<file path="src/rtl/debounce_pkg.sv">
// Shared types, default constants and threshold helper for the multi-channel debouncer.
package debounce_pkg;

    typedef enum logic [1:0] {
        STABLE_LO = 2'd0,
        WAIT_HI   = 2'd1,
        STABLE_HI = 2'd2,
        WAIT_LO   = 2'd3
    } deb_state_e;

    localparam int unsigned DefClkFreq      = 100_000_000;
    localparam int unsigned DefStableTimeMs = 1;
    localparam int unsigned DefThr          = DefClkFreq / 1000 * DefStableTimeMs;

    // Wide enough for any practical counter width; callers cast to their own width.
    localparam int unsigned ThrW = 64;

    function automatic logic [ThrW-1:0] clamp_thr(input logic [ThrW-1:0] thr);
        return (thr == '0) ? ThrW'(1) : thr;
    endfunction

endpackage

</file>
<file path="src/rtl/debounce_channel.sv">
// One debounce lane: input synchroniser, stability FSM/counter and edge pulses.
module debounce_channel
    import debounce_pkg::*;
#(
    parameter int unsigned CntWidth   = 24,
    parameter int unsigned SyncStages = 2,
    parameter logic        ResetVal   = 1'b0
) (
    input  logic                clk_i,
    input  logic                rst_ni,
    input  logic                sw_i,
    input  logic [CntWidth-1:0] thr_i,
    output logic                db_o,
    output logic                rise_o,
    output logic                fall_o,
    output logic                busy_o
);

    localparam deb_state_e          StRst  = ResetVal ? STABLE_HI : STABLE_LO;
    localparam logic [CntWidth-1:0] CntOne = CntWidth'(1);

    logic [SyncStages-1:0] r_sync;
    logic                  w_sync;
    deb_state_e            r_state;
    deb_state_e            w_state_nxt;
    logic [CntWidth-1:0]   r_cnt;
    logic [CntWidth-1:0]   w_cnt_nxt;
    logic [CntWidth-1:0]   w_thr_m1;
    logic                  w_fast;
    logic                  r_rise;
    logic                  r_fall;
    logic                  w_rise_nxt;
    logic                  w_fall_nxt;

    always_ff @(posedge clk_i or negedge rst_ni) begin
        if (!rst_ni) begin
            r_sync <= {SyncStages{ResetVal}};
        end else begin
            r_sync <= {r_sync[SyncStages-2:0], sw_i};
        end
    end

    assign w_sync   = r_sync[SyncStages-1];
    assign w_thr_m1 = thr_i - CntOne;
    // A threshold of one cycle commits straight from STABLE without a WAIT visit.
    assign w_fast   = (thr_i <= CntOne);

    always_ff @(posedge clk_i or negedge rst_ni) begin
        if (!rst_ni) begin
            r_state <= StRst;
            r_cnt   <= '0;
            r_rise  <= 1'b0;
            r_fall  <= 1'b0;
        end else begin
            r_state <= w_state_nxt;
            r_cnt   <= w_cnt_nxt;
            r_rise  <= w_rise_nxt;
            r_fall  <= w_fall_nxt;
        end
    end

    always_comb begin
        w_state_nxt = r_state;
        w_cnt_nxt   = r_cnt;
        w_rise_nxt  = 1'b0;
        w_fall_nxt  = 1'b0;
        case (r_state)
            STABLE_LO: begin
                if (w_sync) begin
                    if (w_fast) begin
                        w_state_nxt = STABLE_HI;
                        w_rise_nxt  = 1'b1;
                    end else begin
                        w_state_nxt = WAIT_HI;
                        w_cnt_nxt   = CntOne;
                    end
                end
            end
            WAIT_HI: begin
                if (!w_sync) begin
                    w_state_nxt = STABLE_LO;
                    w_cnt_nxt   = '0;
                end else if (r_cnt >= w_thr_m1) begin
                    // >= so a threshold lowered below the running count commits at once.
                    w_state_nxt = STABLE_HI;
                    w_cnt_nxt   = '0;
                    w_rise_nxt  = 1'b1;
                end else begin
                    w_cnt_nxt = r_cnt + CntOne;
                end
            end
            STABLE_HI: begin
                if (!w_sync) begin
                    if (w_fast) begin
                        w_state_nxt = STABLE_LO;
                        w_fall_nxt  = 1'b1;
                    end else begin
                        w_state_nxt = WAIT_LO;
                        w_cnt_nxt   = CntOne;
                    end
                end
            end
            WAIT_LO: begin
                if (w_sync) begin
                    w_state_nxt = STABLE_HI;
                    w_cnt_nxt   = '0;
                end else if (r_cnt >= w_thr_m1) begin
                    w_state_nxt = STABLE_LO;
                    w_cnt_nxt   = '0;
                    w_fall_nxt  = 1'b1;
                end else begin
                    w_cnt_nxt = r_cnt + CntOne;
                end
            end
            default: begin
                w_state_nxt = StRst;
                w_cnt_nxt   = '0;
            end
        endcase
    end

    assign db_o   = (r_state == STABLE_HI) || (r_state == WAIT_LO);
    assign busy_o = (r_state == WAIT_HI) || (r_state == WAIT_LO);
    assign rise_o = r_rise;
    assign fall_o = r_fall;

endmodule

</file>
<file path="src/rtl/debounce_multi.sv">
// N-channel debouncer: shared runtime-programmable threshold feeding independent lanes.
module debounce_multi
    import debounce_pkg::*;
#(
    parameter int unsigned NumCh        = 4,
    parameter int unsigned CntWidth     = 24,
    parameter int unsigned ClkFreq      = DefClkFreq,
    parameter int unsigned StableTimeMs = DefStableTimeMs,
    parameter int unsigned DefaultThr   = ClkFreq / 1000 * StableTimeMs,
    parameter int unsigned SyncStages   = 2,
    parameter logic        ResetVal     = 1'b0
) (
    input  logic                clk_i,
    input  logic                rst_ni,
    input  logic [NumCh-1:0]    sw_i,
    input  logic [CntWidth-1:0] thr_i,
    input  logic                thr_load_i,
    output logic [NumCh-1:0]    db_o,
    output logic [NumCh-1:0]    rise_o,
    output logic [NumCh-1:0]    fall_o,
    output logic [NumCh-1:0]    busy_o,
    output logic [CntWidth-1:0] thr_o
);

    localparam logic [CntWidth-1:0] ThrRst = CntWidth'(clamp_thr(ThrW'(DefaultThr)));

    logic [CntWidth-1:0] r_thr;
    logic [CntWidth-1:0] w_thr_ld;

    // Clamp on the way in so the stored value is always the effective threshold.
    assign w_thr_ld = CntWidth'(clamp_thr(ThrW'(thr_i)));

    always_ff @(posedge clk_i or negedge rst_ni) begin
        if (!rst_ni) begin
            r_thr <= ThrRst;
        end else if (thr_load_i) begin
            r_thr <= w_thr_ld;
        end
    end

    assign thr_o = r_thr;

    for (genvar g = 0; g < NumCh; g++) begin : g_ch
        debounce_channel #(
            .CntWidth   (CntWidth),
            .SyncStages (SyncStages),
            .ResetVal   (ResetVal)
        ) u_ch (
            .clk_i  (clk_i),
            .rst_ni (rst_ni),
            .sw_i   (sw_i[g]),
            .thr_i  (r_thr),
            .db_o   (db_o[g]),
            .rise_o (rise_o[g]),
            .fall_o (fall_o[g]),
            .busy_o (busy_o[g])
        );
    end

endmodule

</file>
<file path="config.mk">
export PLATFORM = ihp-sg13g2
export DESIGN_NAME = debounce_multi
export DESIGN_NICKNAME = d
export VERILOG_FILES = /design/src/rtl/debounce_pkg.sv /design/src/rtl/debounce_channel.sv /design/src/rtl/debounce_multi.sv
export SDC_FILE = /design/constraint.sdc
export NUM_CORES = 1
export LEC_CHECK = 0
export BUFFER_PORTS_ARGS = -buffer_cell sg13g2_buf_2
export CELL_PAD_IN_SITES_DETAIL_PLACEMENT = 1
export CELL_PAD_IN_SITES_GLOBAL_PLACEMENT = 1
export CORE_MARGIN = 17
export CORE_UTILIZATION = 49
export DETAILED_ROUTE_END_ITERATION = 6
export GPL_TIMING_DRIVEN = 1
export HOLD_SLACK_MARGIN = 0.1
export PLACE_DENSITY = 0.89
export SETUP_SLACK_MARGIN = 0.2
export SYNTH_ARGS = -nofsm -noshare
export SYNTH_HDL_FRONTEND = slang
export SYNTH_SLANG_ARGS = --single-unit
</file>
<file path="constraint.sdc">
create_clock -name clk_i -period 2.5 [get_ports clk_i]
set_input_delay 0.5 -clock clk_i [delete_from_list [all_inputs] [get_ports clk_i]]
set_output_delay 0.5 -clock clk_i [all_outputs]
set_load 0.03 [all_outputs]
</file>
==> flow_metrics.py, run 1 <==
metrics = {
    "synth": {
        "yosysSeqAreaShare": 0.368,
        "synthTopCellsByArea": "dfrbpq_1 37%, o21ai_1 5.9%, xnor2_1 5.0%, a21oi_1 4.3%, nor2_1 4.1%",
        "synthTopCellsByCount": "144 x dfrbpq_1, 125 x o21ai_1, 109 x nor2_1",
        "yosys_most_used_dff": "dfrbpq_1",
        "syn_nets": 1411,
        "synth_warnings": 1,
        "syn-mean-instance-area_um2": 13.9,
        "yosysUniqueCellTypes": 36,
        "synth.most_common_cell": "dfrbpq_1",
        "ys_ff_latch": 144,
        "syn_inst": 1380,
        "synth.cell_area_um2": 19200,
        "synth_top_area_share": 0.368,
        "yosys.area.top_type": "dfrbpq_1",
    },
    "sta": {
        "skew_ns": 0.0124,
        "drv_fanout": 1,
        "fin_ws_ns": -0.218,
        "timing.slew.headroom": 0.849,
        "hold_violations": 0,
        "grt_setup_unrepaired": "true",
        "fmax_mhz": 368,
        "setup_viol": 54,
        "layout_min_cycle_time_ns": 2.72,
        "timing.hold.ws_ns": 0.193,
        "tightest_slew_ns": 0.379,
        "finalCritPeriodShare": 1.09,
        "maxSlewViolCount": 0,
    },
    "pwr": {
        "intPower_mw": 6.45,
        "pwr-share-comb": 0.295,
        "p_per_area_nw_per_um2": 396,
        "pwr-share-clk": 0.317,
        "p_leak_nw": 874,
        "power.switching_mw": 2.77,
        "ir_worst_vdd_v": 0.00543,
        "p_seq_frac": 0.388,
        "switching_share": 0.300,
    },
    "die": {
        "tap_cells": 0,
        "dieArea_um2": 53800,
        "ios": 71,
        "dieWidth_um": 232,
        "coreArea_um2": 38000,
        "rows": 51,
        "start_util": 0.505,
        "die_h_um": 232,
    },
    "layout": {
        "fillers": 2595,
        "num_antenna_cells": 0,
        "final_cell_count_no_fill": 1651,
        "fin_nets": 1668,
        "syn_to_final_growth_pct": 21.4,
        "drive_above_1_share": 0.216,
    },
    "clock_network": {
        "cts.sinks": 144,
        "htreeDepth": 5,
        "clkTransAtPathRegs_ns": 0.03,
        "cts_root_buffer": "buf_8",
        "clockBufferDepth": 3,
        "cts_tree": "done",
        "numCtsBuffers": 49,
        "clk_latency_ns": 0.39,
    },
    "critical_path": {
        "cp_slowest_cell": "or4_1",
        "crit_family": "simple AND/OR/NAND/NOR gates",
        "path_class": "flop to flop",
        "crit_buf_inv": 5,
        "worstPathCellList": "nor3_2, buf_8, nand4_1, buf_2, buf_4, nor3_2, or2_1, xnor2_1, or4_1, nor4_2, buf_1, o21ai_1, nor2b_1, a221oi_1, buf_2, mux2_1",
        "critPathArrivalTime_ns": 2.98,
        "required_ns": 2.76,
        "endpoint_kind": "flop",
        "start_kind": "flop",
        "max_stage_delay_ns": 0.26,
        "path_max_fanout": 7,
    },
    "detailed_routing": {
        "ant_nets": 0,
        "drc": 0,
        "vias": 13200,
        "dr_wl_metal3_um": 26100,
        "wl_metal4_um": 12400,
        "post_drt_wl_per_cell_um": 42.8,
        "wl_metal2_um": 31900,
        "wirelength_um": 70600,
        "dr.pass1.iters": 5,
        "viasPerCell": 7.97,
        "dr.first_iter.drc_count": 1534,
    },
    "global_route": {
        "grt_max_degree": 17,
        "grt_pass1_wl_um": 89300,
        "grt_usage": 0.143,
        "gr-total-overflow": 0,
        "antenna_found_initial": 0,
        "grt_pass1_vias": 11700,
    },
    "worst_hold_path": {
        "hold_class": "flop to flop",
    },
    "place": {
        "dp_hpwl_um": 37500,
        "dp_slack_ns": 0.00533,
        "dp_cells": 1440,
        "place_congestion": 0.521,
        "portBuffers": 70,
    },
    "status": {
        "status": "finished, violations left",
        "violations": "max-fanout violations, negative setup slack",
    },
    "run": {
        "maxCapViolations": 0,
    },
}
per-layer routing:
metal   GRT usage  part of all wire  vias up
Metal5   0.000766            0.0029        -
Metal3      0.194              0.37     1441
Metal1          -                 -     5351
Metal2      0.377              0.45     6329
Metal4     0.0243              0.18       38
what timing repair did:
action                                  in CTS  in global routing
gates resized for setup                     64                126
setup buffers                               69                 77
hold buffers                                 0                  0
pin swaps                                   50                123
hold endpoints to repair                     0                  0
endpoints found under the setup margin     100                112
logic make-up after synthesis:
logic type,share of synthesized area
multiplexers,0.0132
AND/OR/NAND/NOR,0.279
buffers and inverters,0.0978
XOR/XNOR,0.0741
AO/OA/AOI/OAI,0.168
flip-flops,0.368
layout make-up:
class / instances / area (um2) / area share
multi-input combinational: 1005 / 10700 / 0.461
inverter: 68 / 376 / 0.0161
clock buffer: 49 / 1500 / 0.0646
clock inverter: 16 / 87.1 / 0.00374
timing repair buffer: 369 / 3520 / 0.151
sequential: 144 / 7070 / 0.303
path summary, 6_finish.rpt:
check                                            startpoint                                   to  slack [ns]  cells past startpoint
setup / recovery                       thr_o[2]$_DFFE_PN0P_  g_ch[1].u_ch.r_state[1]$_DFFE_PN0P_       -0.22                     16
hold / removal             g_ch[1].u_ch.r_sync[0]$_DFF_PN0_     g_ch[1].u_ch.r_sync[1]$_DFF_PN0_        0.19                      0
setup reg to reg                       thr_o[2]$_DFFE_PN0P_  g_ch[1].u_ch.r_state[1]$_DFFE_PN0P_       -0.22                     16
hold reg to reg            g_ch[1].u_ch.r_sync[0]$_DFF_PN0_     g_ch[1].u_ch.r_sync[1]$_DFF_PN0_        0.19                      0
max in group asynchronous                            rst_ni    g_ch[2].u_ch.r_cnt[7]$_DFFE_PN0P_        1.41                      3
min in group asynchronous                            rst_ni    g_ch[1].u_ch.r_cnt[3]$_DFFE_PN0P_        0.60                      2
sequential cells by signal (all words and copies together), names as in the netlist:
register	count
g_ch.u_ch.fall_o	4
g_ch.u_ch.rise_o	4
g_ch.u_ch.r_state	8
thr_o	24
g_ch.u_ch.r_cnt	96
g_ch.u_ch.r_sync	8
power by group through the flow:
stage / Sequential, mW / Clock (mW) / Combinational, mW
after floorplan: 3.48 / 0 / 1.37
after global placement: 3.57 / 0 / 1.71
after detailed placement: 3.58 / 0 / 1.77
after CTS: 3.56 / 2.83 / 1.97
after global routing: 3.60 / 3.02 / 2.85
final: 3.58 / 2.92 / 2.72
cells in the final DEF (no fill, tap or decap), drive strengths merged, types with 22 or more instances in the layout:
cell type and n:
buf 418, dfrbpq 144, nor2 132, o21ai 125, nand2 99, a21oi 95
inv 84, xnor2 66, nor3 52, nand3 50, a21o 41, nand2b 40
and2 36, nand4 34, a22oi 33, xor2 32, nor2b 28, nor4 26
a221oi 23, or2 22
per-stage QoR:
stage	util	total power [mW]	setup TNS (ns)	cell area, um2
final	0.613	9.21	-4.15	23300
after global routing	0.613	9.47	-10.89	23300
after CTS	0.578	8.35	0	22000
after detailed placement	0.514	5.36	0	19600
after global placement	0.514	5.28	0	19600
after floorplan	-	4.85	0	19200
Note: power is estimated with default switching activity, not from simulation.
==> inputs of run 2 (changes only) <==
Settings changed: CORE_UTILIZATION 49 to 53, PLACE_DENSITY 0.89 to 0.95, SYNTH_HIERARCHICAL set to 1.
Clock period 2.5 ns to 3.21 ns, I/O delays scaled along.
==> run 2 against run 1 <==
  * Fmax is 4.0% lower
  * Count of clock-buffer cells in the layout is the same
  * Clock skew decreased by 0.0048 ns
  * Global-route usage shrank 0.44 points
  * Flip-flop and latch count did not move
  * The flow finishes with violations (max-fanout violations)
  * Power decreased by 30%
  * First-iteration DRC count down 15%
  * Sequential share of layout area shrank 1.3 points
  * Via count increased by 6.6%
  * Worst setup slack gained 0.60 ns
==> flow_metrics.py, run 2 <==
metrics = {
    "synth": {
        "syn_inst": 1705,
        "synthTopCellsByArea": "dfrbpq_1 32%, o21ai_1 9.3%, nor3_1 4.4%, a21oi_1 4.1%, mux2_1 4.0%",
        "syn_nets": 1736,
        "synth.cell_area_um2": 22300,
        "synth.most_common_cell": "o21ai_1",
        "synth_top_area_share": 0.316,
        "synthTopCellsByCount": "229 x o21ai_1, 144 x dfrbpq_1, 127 x inv_1",
        "syn-mean-instance-area_um2": 13.1,
        "yosys.area.top_type": "dfrbpq_1",
        "yosys_most_used_dff": "dfrbpq_1",
        "yosysUniqueCellTypes": 35,
        "ys_ff_latch": 144,
        "yosysSeqAreaShare": 0.316,
        "synth_warnings": 7,
    },
    "sta": {
        "skew_ns": 0.00759,
        "hold_violations": 0,
        "fmax_mhz": 353,
        "setup_viol": 0,
        "layout_min_cycle_time_ns": 2.83,
        "timing.slew.headroom": 0.807,
        "tightest_slew_ns": 0.485,
        "grt_setup_unrepaired": "true",
        "finalSetupTns_ns": 0,
        "maxSlewViolCount": 0,
        "finalCritPeriodShare": 0.882,
        "timing.hold.ws_ns": 0.194,
        "drv_fanout": 1,
    },
    "critical_path": {
        "endpoint_kind": "flop",
        "path_max_fanout": 8,
        "path_class": "flop to flop",
        "critPathArrivalTime_ns": 3.09,
        "r2r-end": "g_ch[1].u_ch/r_cnt[0]$_DFFE_PN0P_",
        "start_kind": "flop",
        "ff2ff_path_depth": 13,
        "required_ns": 3.46,
        "reg2reg_from": "thr_o[0]$_DFFE_PN0P_",
        "rrSetupSlack_ns": 0.38,
    },
    "detailed_routing": {
        "drc": 0,
        "dr.first_iter.drc_count": 1297,
        "ant_nets": 0,
        "post_drt_wl_per_cell_um": 33.0,
        "wirelength_um": 61000,
        "dr.pass1.iters": 5,
        "viasPerCell": 7.59,
        "vias": 14000,
    },
    "pwr": {
        "pwr-share-clk": 0.347,
        "power.switching_mw": 1.88,
        "p_per_area_nw_per_um2": 264,
        "switching_share": 0.293,
        "intPower_mw": 4.53,
        "pwr-share-comb": 0.225,
        "p_seq_frac": 0.428,
        "ir_worst_vdd_v": 0.00593,
        "p_leak_nw": 941,
    },
    "global_route": {
        "top_usage_layer": "Metal2",
        "antenna_found_initial": 0,
        "gr-usage-metal3": 0.196,
        "gr-total-overflow": 0,
        "use_metal4": 0.0144,
        "grt_pass1_vias": 13700,
        "grt_usage": 0.139,
        "metal2_usage": 0.364,
        "grt_max_degree": 17,
        "grt_pass1_wl_um": 95800,
    },
    "layout": {
        "top_register": "g_ch.u_ch/r_cnt",
        "final_cell_mix": "229 x o21ai_1, 167 x buf_1, 144 x dfrbpq_1",
        "mostFrequentLayoutCell": "o21ai_1",
        "largest_reg_flops": 96,
        "seqCellArea_um2": 7050,
        "syn_to_final_growth_pct": 8.87,
        "multi_input_area_um2": 13100,
        "fin_nets": 1864,
        "drive_above_1_share": 0.0807,
        "num_antenna_cells": 0,
        "fillers": 2947,
        "final_core_util": 0.593,
    },
    "clock_network": {
        "clkTransAtPathRegs_ns": 0.03,
        "cts_tree": "done",
        "htreeDepth": 5,
        "clockBufferDepth": 3,
        "cts.sinks": 144,
        "clk_latency_ns": 0.38,
        "numCtsBuffers": 49,
        "cts_hold_buf": 0,
        "cts_root_buffer": "buf_8",
    },
    "place": {
        "portBuffers": 70,
        "dp_hpwl_um": 43000,
        "place_congestion": 0.489,
    },
    "die": {
        "rows": 53,
        "tap_cells": 0,
        "die_h_um": 239,
        "coreArea_um2": 41000,
        "ios": 71,
        "dieWidth_um": 239,
        "dieArea_um2": 57200,
        "start_util": 0.545,
    },
    "run": {
        "maxCapViolations": 0,
    },
    "worst_hold_path": {
        "hold_class": "flop to flop",
        "holdPathStages": 0,
        "holdPathEnd": "g_ch[2].u_ch/r_sync[1]$_DFF_PN0_",
        "hp-start": "g_ch[2].u_ch/r_sync[0]$_DFF_PN0_",
    },
    "status": {
        "status": "finished, violations left",
        "violations": "max-fanout violations",
    },
}
## run 2: cell count changes in the layout (fill, tap and decap cells not counted), sizes merged, moves of 22 or more
cell    change
xnor2      -29
nor4       +46
inv        +60
o21ai     +104
nor3       +59
nor2b      +29
mux2       +35
xor2       -22
a221oi     +29
buf       -126
nor2       -47
## run 2: per-layer routing
metal   vias up  part of all wire  wire length [um]
Metal1     6460                 -                 -
Metal2     6702              0.50             30200
Metal5        -            0.0020               125
Metal4       10             0.094              5750
Metal3      855              0.41             24900
## run 2: repair_timing
action | CTS | global route
setup buffers | 0 | 5
endpoints found under the hold margin | 0 | 0
gates resized for setup | 0 | 1
endpoints found under the setup margin | 0 | 7
## run 2: cell families (layout without fill, tap and decap cells)
family | Yosys count | count (layout) | synth area share
xor gates and xnor gates | 47 | 47 | 0.0306
and+or+nand+nor | 728 | 728 | 0.314
buffers and inverters | 294 | 436 | 0.0994
AOI/OAI and AO/OA | 443 | 443 | 0.200
muxes | 49 | 49 | 0.0398
DFF | 144 | 144 | 0.316
## run 2: critical path: stages, from the launching register on
cell and delay (ns):
dfrbpq_1 0.22, buf_1 0.20, buf_1 0.18, or4_1 0.30
nor2_1 0.24, mux2_1 0.22, a221oi_1 0.18, a221oi_1 0.11
nand3b_1 0.15, a221oi_1 0.23, buf_1 0.24, buf_1 0.22
nand3_1 0.13, a22oi_1 0.09
## run 2: final cells by class
type | count | share of cell area
Clock inverter | 16 | 0.00358
Timing Repair Buffer | 243 | 0.0782
Clock buffer | 49 | 0.0619
Sequential cell | 144 | 0.290
Multi-Input combinational cell | 1267 | 0.537
Inverter | 128 | 0.0287
## run 2: per-stage QoR
| stage | setup slack (ns) | instance area [um2] | power [mW] | instances |
|---|---|---|---|---|
| 6_report | 0.377 | 24300 | 6.41 | 1847 |
| 5_1_grt | 0.186 | 24300 | 6.64 | 1847 |
| 4_1_cts | 0.420 | 24300 | 6.38 | 1842 |
| 3_5_place_dp | 0.468 | 22700 | 4.14 | 1777 |
| 3_3_place_gp | 0.529 | 22700 | 4.07 | 1777 |
| 2_1_floorplan | 1.05 | 22300 | 3.72 | 1705 |
## run 2: power by group through the flow
stage          logic, mW  clock network [mW]  registers [mW]
2_1_floorplan      0.913                   0            2.80
3_3_place_gp        1.32                   0            2.75
3_5_place_dp        1.38                   0            2.76
4_1_cts             1.41                2.22            2.74
5_1_grt             1.56                2.32            2.76
6_report            1.44                2.22            2.74
## run 2: worst max path at each step
stage | from | depth (start not counted) | end
finish | thr_o[0]$_DFFE_PN0P_ | 13 | g_ch[1].u_ch/r_cnt[0]$_DFFE_PN0P_
global route | thr_o[5]$_DFFE_PN1P_ | 14 | g_ch[2].u_ch/r_cnt[0]$_DFFE_PN0P_
CTS | thr_o[2]$_DFFE_PN0P_ | 13 | g_ch[2].u_ch/r_cnt[0]$_DFFE_PN0P_
detailed placement | thr_o[0]$_DFFE_PN0P_ | 12 | g_ch[3].u_ch/r_cnt[14]$_DFFE_PN0P_
global placement | thr_o[9]$_DFFE_PN1P_ | 13 | g_ch[0].u_ch/r_cnt[0]$_DFFE_PN0P_
floorplan | thr_o[8]$_DFFE_PN0P_ | 13 | g_ch[3].u_ch/r_cnt[13]$_DFFE_PN0P_
==> inputs of run 3 (changes only) <==
Settings changed: ABC_AREA set to 1, CORE_UTILIZATION 53 to 52, PLACE_DENSITY 0.95 to 0.94.
==> run 3 against run 2 <==
  * The flow still finishes with violations (max-fanout violations)
  * Worst hold slack better by 0.0014 ns
  * Non-clock buffer count decreased by 72
  * Flip-flop and latch count unchanged
  * Clock skew hardly changed
  * Sequential power hardly changed
  * Synthesized area down 15%
  * Clock power barely moved
  * Via count down 25%
  * Sequential share of layout area grew 3.7 points
  * Count of clock-buffer cells in the layout unchanged
  * First-iteration DRC count shrank 41%
  * Synthesized cell count down 17%
==> flow_metrics.py, run 3 <==
metrics = {
    "status": {
        "status": "finished, violations left",
        "violations": "max-fanout violations",
    },
    "critical_path": {
        "crit_start": "thr_o[0]$_DFFE_PN0P_",
        "path_max_fanout": 8,
        "reg2reg_from": "thr_o[0]$_DFFE_PN0P_",
        "critPathArrivalTime_ns": 3.10,
        "endpoint_kind": "flop",
        "required_ns": 3.43,
        "start_kind": "flop",
        "path_class": "flop to flop",
    },
    "pwr": {
        "p_per_area_nw_per_um2": 291,
        "p_leak_nw": 772,
        "total_power_mw": 6.27,
        "pwr-share-comb": 0.209,
        "p_seq_frac": 0.441,
        "pwr-share-clk": 0.350,
        "intPower_mw": 4.54,
        "switching_share": 0.276,
        "ir_worst_vdd_v": 0.00837,
        "power.switching_mw": 1.73,
    },
    "die": {
        "coreArea_um2": 35300,
        "dieWidth_um": 225,
        "start_util": 0.537,
        "die_h_um": 225,
        "dieArea_um2": 50600,
        "rows": 49,
        "ios": 71,
        "tap_cells": 0,
    },
    "global_route": {
        "grt_pass1_vias": 10300,
        "gr-total-overflow": 0,
        "grt_usage": 0.124,
        "grt_pass1_wl_um": 73300,
        "grt_max_degree": 17,
        "antenna_found_initial": 0,
    },
    "detailed_routing": {
        "ant_nets": 0,
        "drc": 0,
        "post_drt_wl_per_cell_um": 29.7,
        "dr.first_iter.drc_count": 770,
        "vias": 10500,
        "viasPerCell": 6.42,
        "dr.pass1.iters": 5,
        "wirelength_um": 48500,
    },
    "clock_network": {
        "cts_hold_buf": 0,
        "clockBufferDepth": 3,
        "cts_root_buffer": "buf_8",
        "numCtsBuffers": 49,
        "clk_latency_ns": 0.38,
        "cts.sinks": 144,
        "clkTransAtPathRegs_ns": 0.03,
        "htreeDepth": 5,
        "cts_tree": "done",
    },
    "synth": {
        "syn_inst": 1419,
        "yosys.area.top_type": "dfrbpq_1",
        "yosysUniqueCellTypes": 32,
        "synth_warnings": 7,
        "synth.most_common_cell": "nand2_1",
        "syn-mean-instance-area_um2": 13.4,
        "synth_top_area_share": 0.372,
        "yosysSeqAreaShare": 0.372,
        "synthTopCellsByArea": "dfrbpq_1 37%, xnor2_1 9.2%, nand2_1 8.6%, nand2_2 6.1%, inv_1 5.8%",
        "yosys_most_used_dff": "dfrbpq_1",
        "syn_nets": 1450,
        "synthTopCellsByCount": "225 x nand2_1, 201 x inv_1, 144 x dfrbpq_1",
        "synth.cell_area_um2": 18900,
        "ys_ff_latch": 144,
    },
    "sta": {
        "skew_ns": 0.00767,
        "finalSetupTns_ns": 0,
        "maxSlewViolCount": 0,
        "fmax_mhz": 347,
        "tightest_slew_ns": 0.319,
        "grt_setup_unrepaired": "true",
        "timing.slew.headroom": 0.873,
        "finalCritPeriodShare": 0.898,
        "layout_min_cycle_time_ns": 2.88,
        "setup_viol": 0,
        "drv_fanout": 1,
        "hold_violations": 0,
    },
    "layout": {
        "final_core_util": 0.611,
        "syn_to_final_growth_pct": 13.8,
        "final_cell_mix": "222 x nand2_1, 215 x inv_1, 140 x dfrbpq_1",
        "largest_reg_flops": 96,
        "fin_nets": 1648,
        "final_cell_count_no_fill": 1631,
        "drive_above_1_share": 0.214,
        "num_antenna_cells": 0,
        "top_register": "g_ch.u_ch/r_cnt",
        "mostFrequentLayoutCell": "nand2_1",
    },
    "place": {
        "portBuffers": 70,
        "dp_hpwl_um": 33100,
        "dp_cells": 1546,
        "place_congestion": 0.484,
    },
    "worst_hold_path": {
        "hp-start": "g_ch[2].u_ch/r_sync[0]$_DFF_PN0_",
        "hold_class": "flop to flop",
    },
    "run": {
        "maxCapViolations": 0,
    },
}
## run 3: changes by cell type in the layout (fill, tap and decap cells not counted), moves of 52 or more
cell	previous run	this run
nand2_1	87	222
o21ai_1	229	115
inv_1	143	215
nor2_2	4	69
nand2_2	3	110
buf_1	167	89
nor2b_1	57	4
a221oi_1	52	0
xnor2_1	37	120
nor3_1	107	20
## run 3: worst paths after layout
kind / endpoint / slack (ns) / depth (start not counted)
setup / recovery: g_ch[0].u_ch/r_cnt[4]$_DFFE_PN0P_ / 0.33 / 26
hold / removal: g_ch[2].u_ch/r_sync[1]$_DFF_PN0_ / 0.20 / 0
setup reg to reg: g_ch[0].u_ch/r_cnt[4]$_DFFE_PN0P_ / 0.33 / 26
hold reg to reg: g_ch[2].u_ch/r_sync[1]$_DFF_PN0_ / 0.20 / 0
max in group asynchronous: g_ch[0].u_ch/r_cnt[18]$_DFFE_PN0P_ / 1.88 / 4
min in group asynchronous: g_ch[1].u_ch/r_cnt[10]$_DFFE_PN0P_ / 0.66 / 2
## run 3: metrics by stage
stage                     setup slack (ns)  hold slack [ns]  instance area, um2
final                                0.328            0.195               21600
after global routing                 0.131            0.195               21600
after CTS                            0.190            0.195               21300
after detailed placement             0.189            0.188               19700
after global placement               0.406            0.185               19700
after floorplan                      0.729            0.184               18900
## run 3: cell families (layout without fill, tap and decap cells)
family | count (synthesis) | count (layout) | share of synthesized area
AO/OA/AOI/OAI | 222 | 222 | 0.111
XOR/XNOR | 138 | 138 | 0.106
buffers and inverters | 240 | 452 | 0.0887
flip-flops | 144 | 144 | 0.372
multiplexers | 16 | 16 | 0.0153
AND/OR/NAND/NOR | 659 | 659 | 0.307
## run 3: routing by layer
layer / wire [um] / GRT usage / share of wire / vias up
Metal3: 18100 / 0.166 / 0.37 / 484
Metal5: 79 / 0 / 0.0016 / -
Metal2: 26500 / 0.338 / 0.55 / 4986
Metal4: 3790 / 0.0101 / 0.078 / 7
Metal1: - / - / - / 4994
## run 3: layout make-up
cell class	count	area, um2
clock buffers	49	1500
clock inverters	16	87.1
fillers	2560	13700
inverters	216	1220
multi-input cells	1035	10300
flip-flops and latches	144	7060
repair buffers	171	1440
## run 3: worst max-delay path, cell delays in order, from the launching register on
cell and delay, ns:
dfrbpq_2 0.24, nor2_2 0.11, nand2_2 0.09, nor2_2 0.09
nand2_2 0.08, nor2_2 0.08, nand2b_2 0.08, nor2_2 0.12
nand2_2 0.10, nor2_2 0.11, inv_2 0.07, nor2_2 0.10
inv_2 0.05, nor2_2 0.12, nand3b_1 0.17, xor2_1 0.12
inv_2 0.05, nor2_1 0.10, inv_1 0.05, nand4_1 0.07
nor2_1 0.07, nor2b_2 0.07, nand3_1 0.19, inv_4 0.09
buf_4 0.15, nand2_2 0.07, o21ai_1 0.08
## run 3: power by group through the flow
stage               combinational [mW]  sequential (mW)  clock (mW)
floorplan                        0.854             2.83           0
global placement                  1.16             2.77           0
detailed placement                1.21             2.78           0
CTS                               1.26             2.77        2.19
global route                      1.42             2.79        2.30
finish                            1.31             2.77        2.20
## run 3: what timing repair did
action | 4_1_cts | 5_1_grt
pin swaps | 2 | 11
endpoints found under the setup margin | 35 | 91
setup buffers | 1 | 19
gates resized for setup | 4 | 25
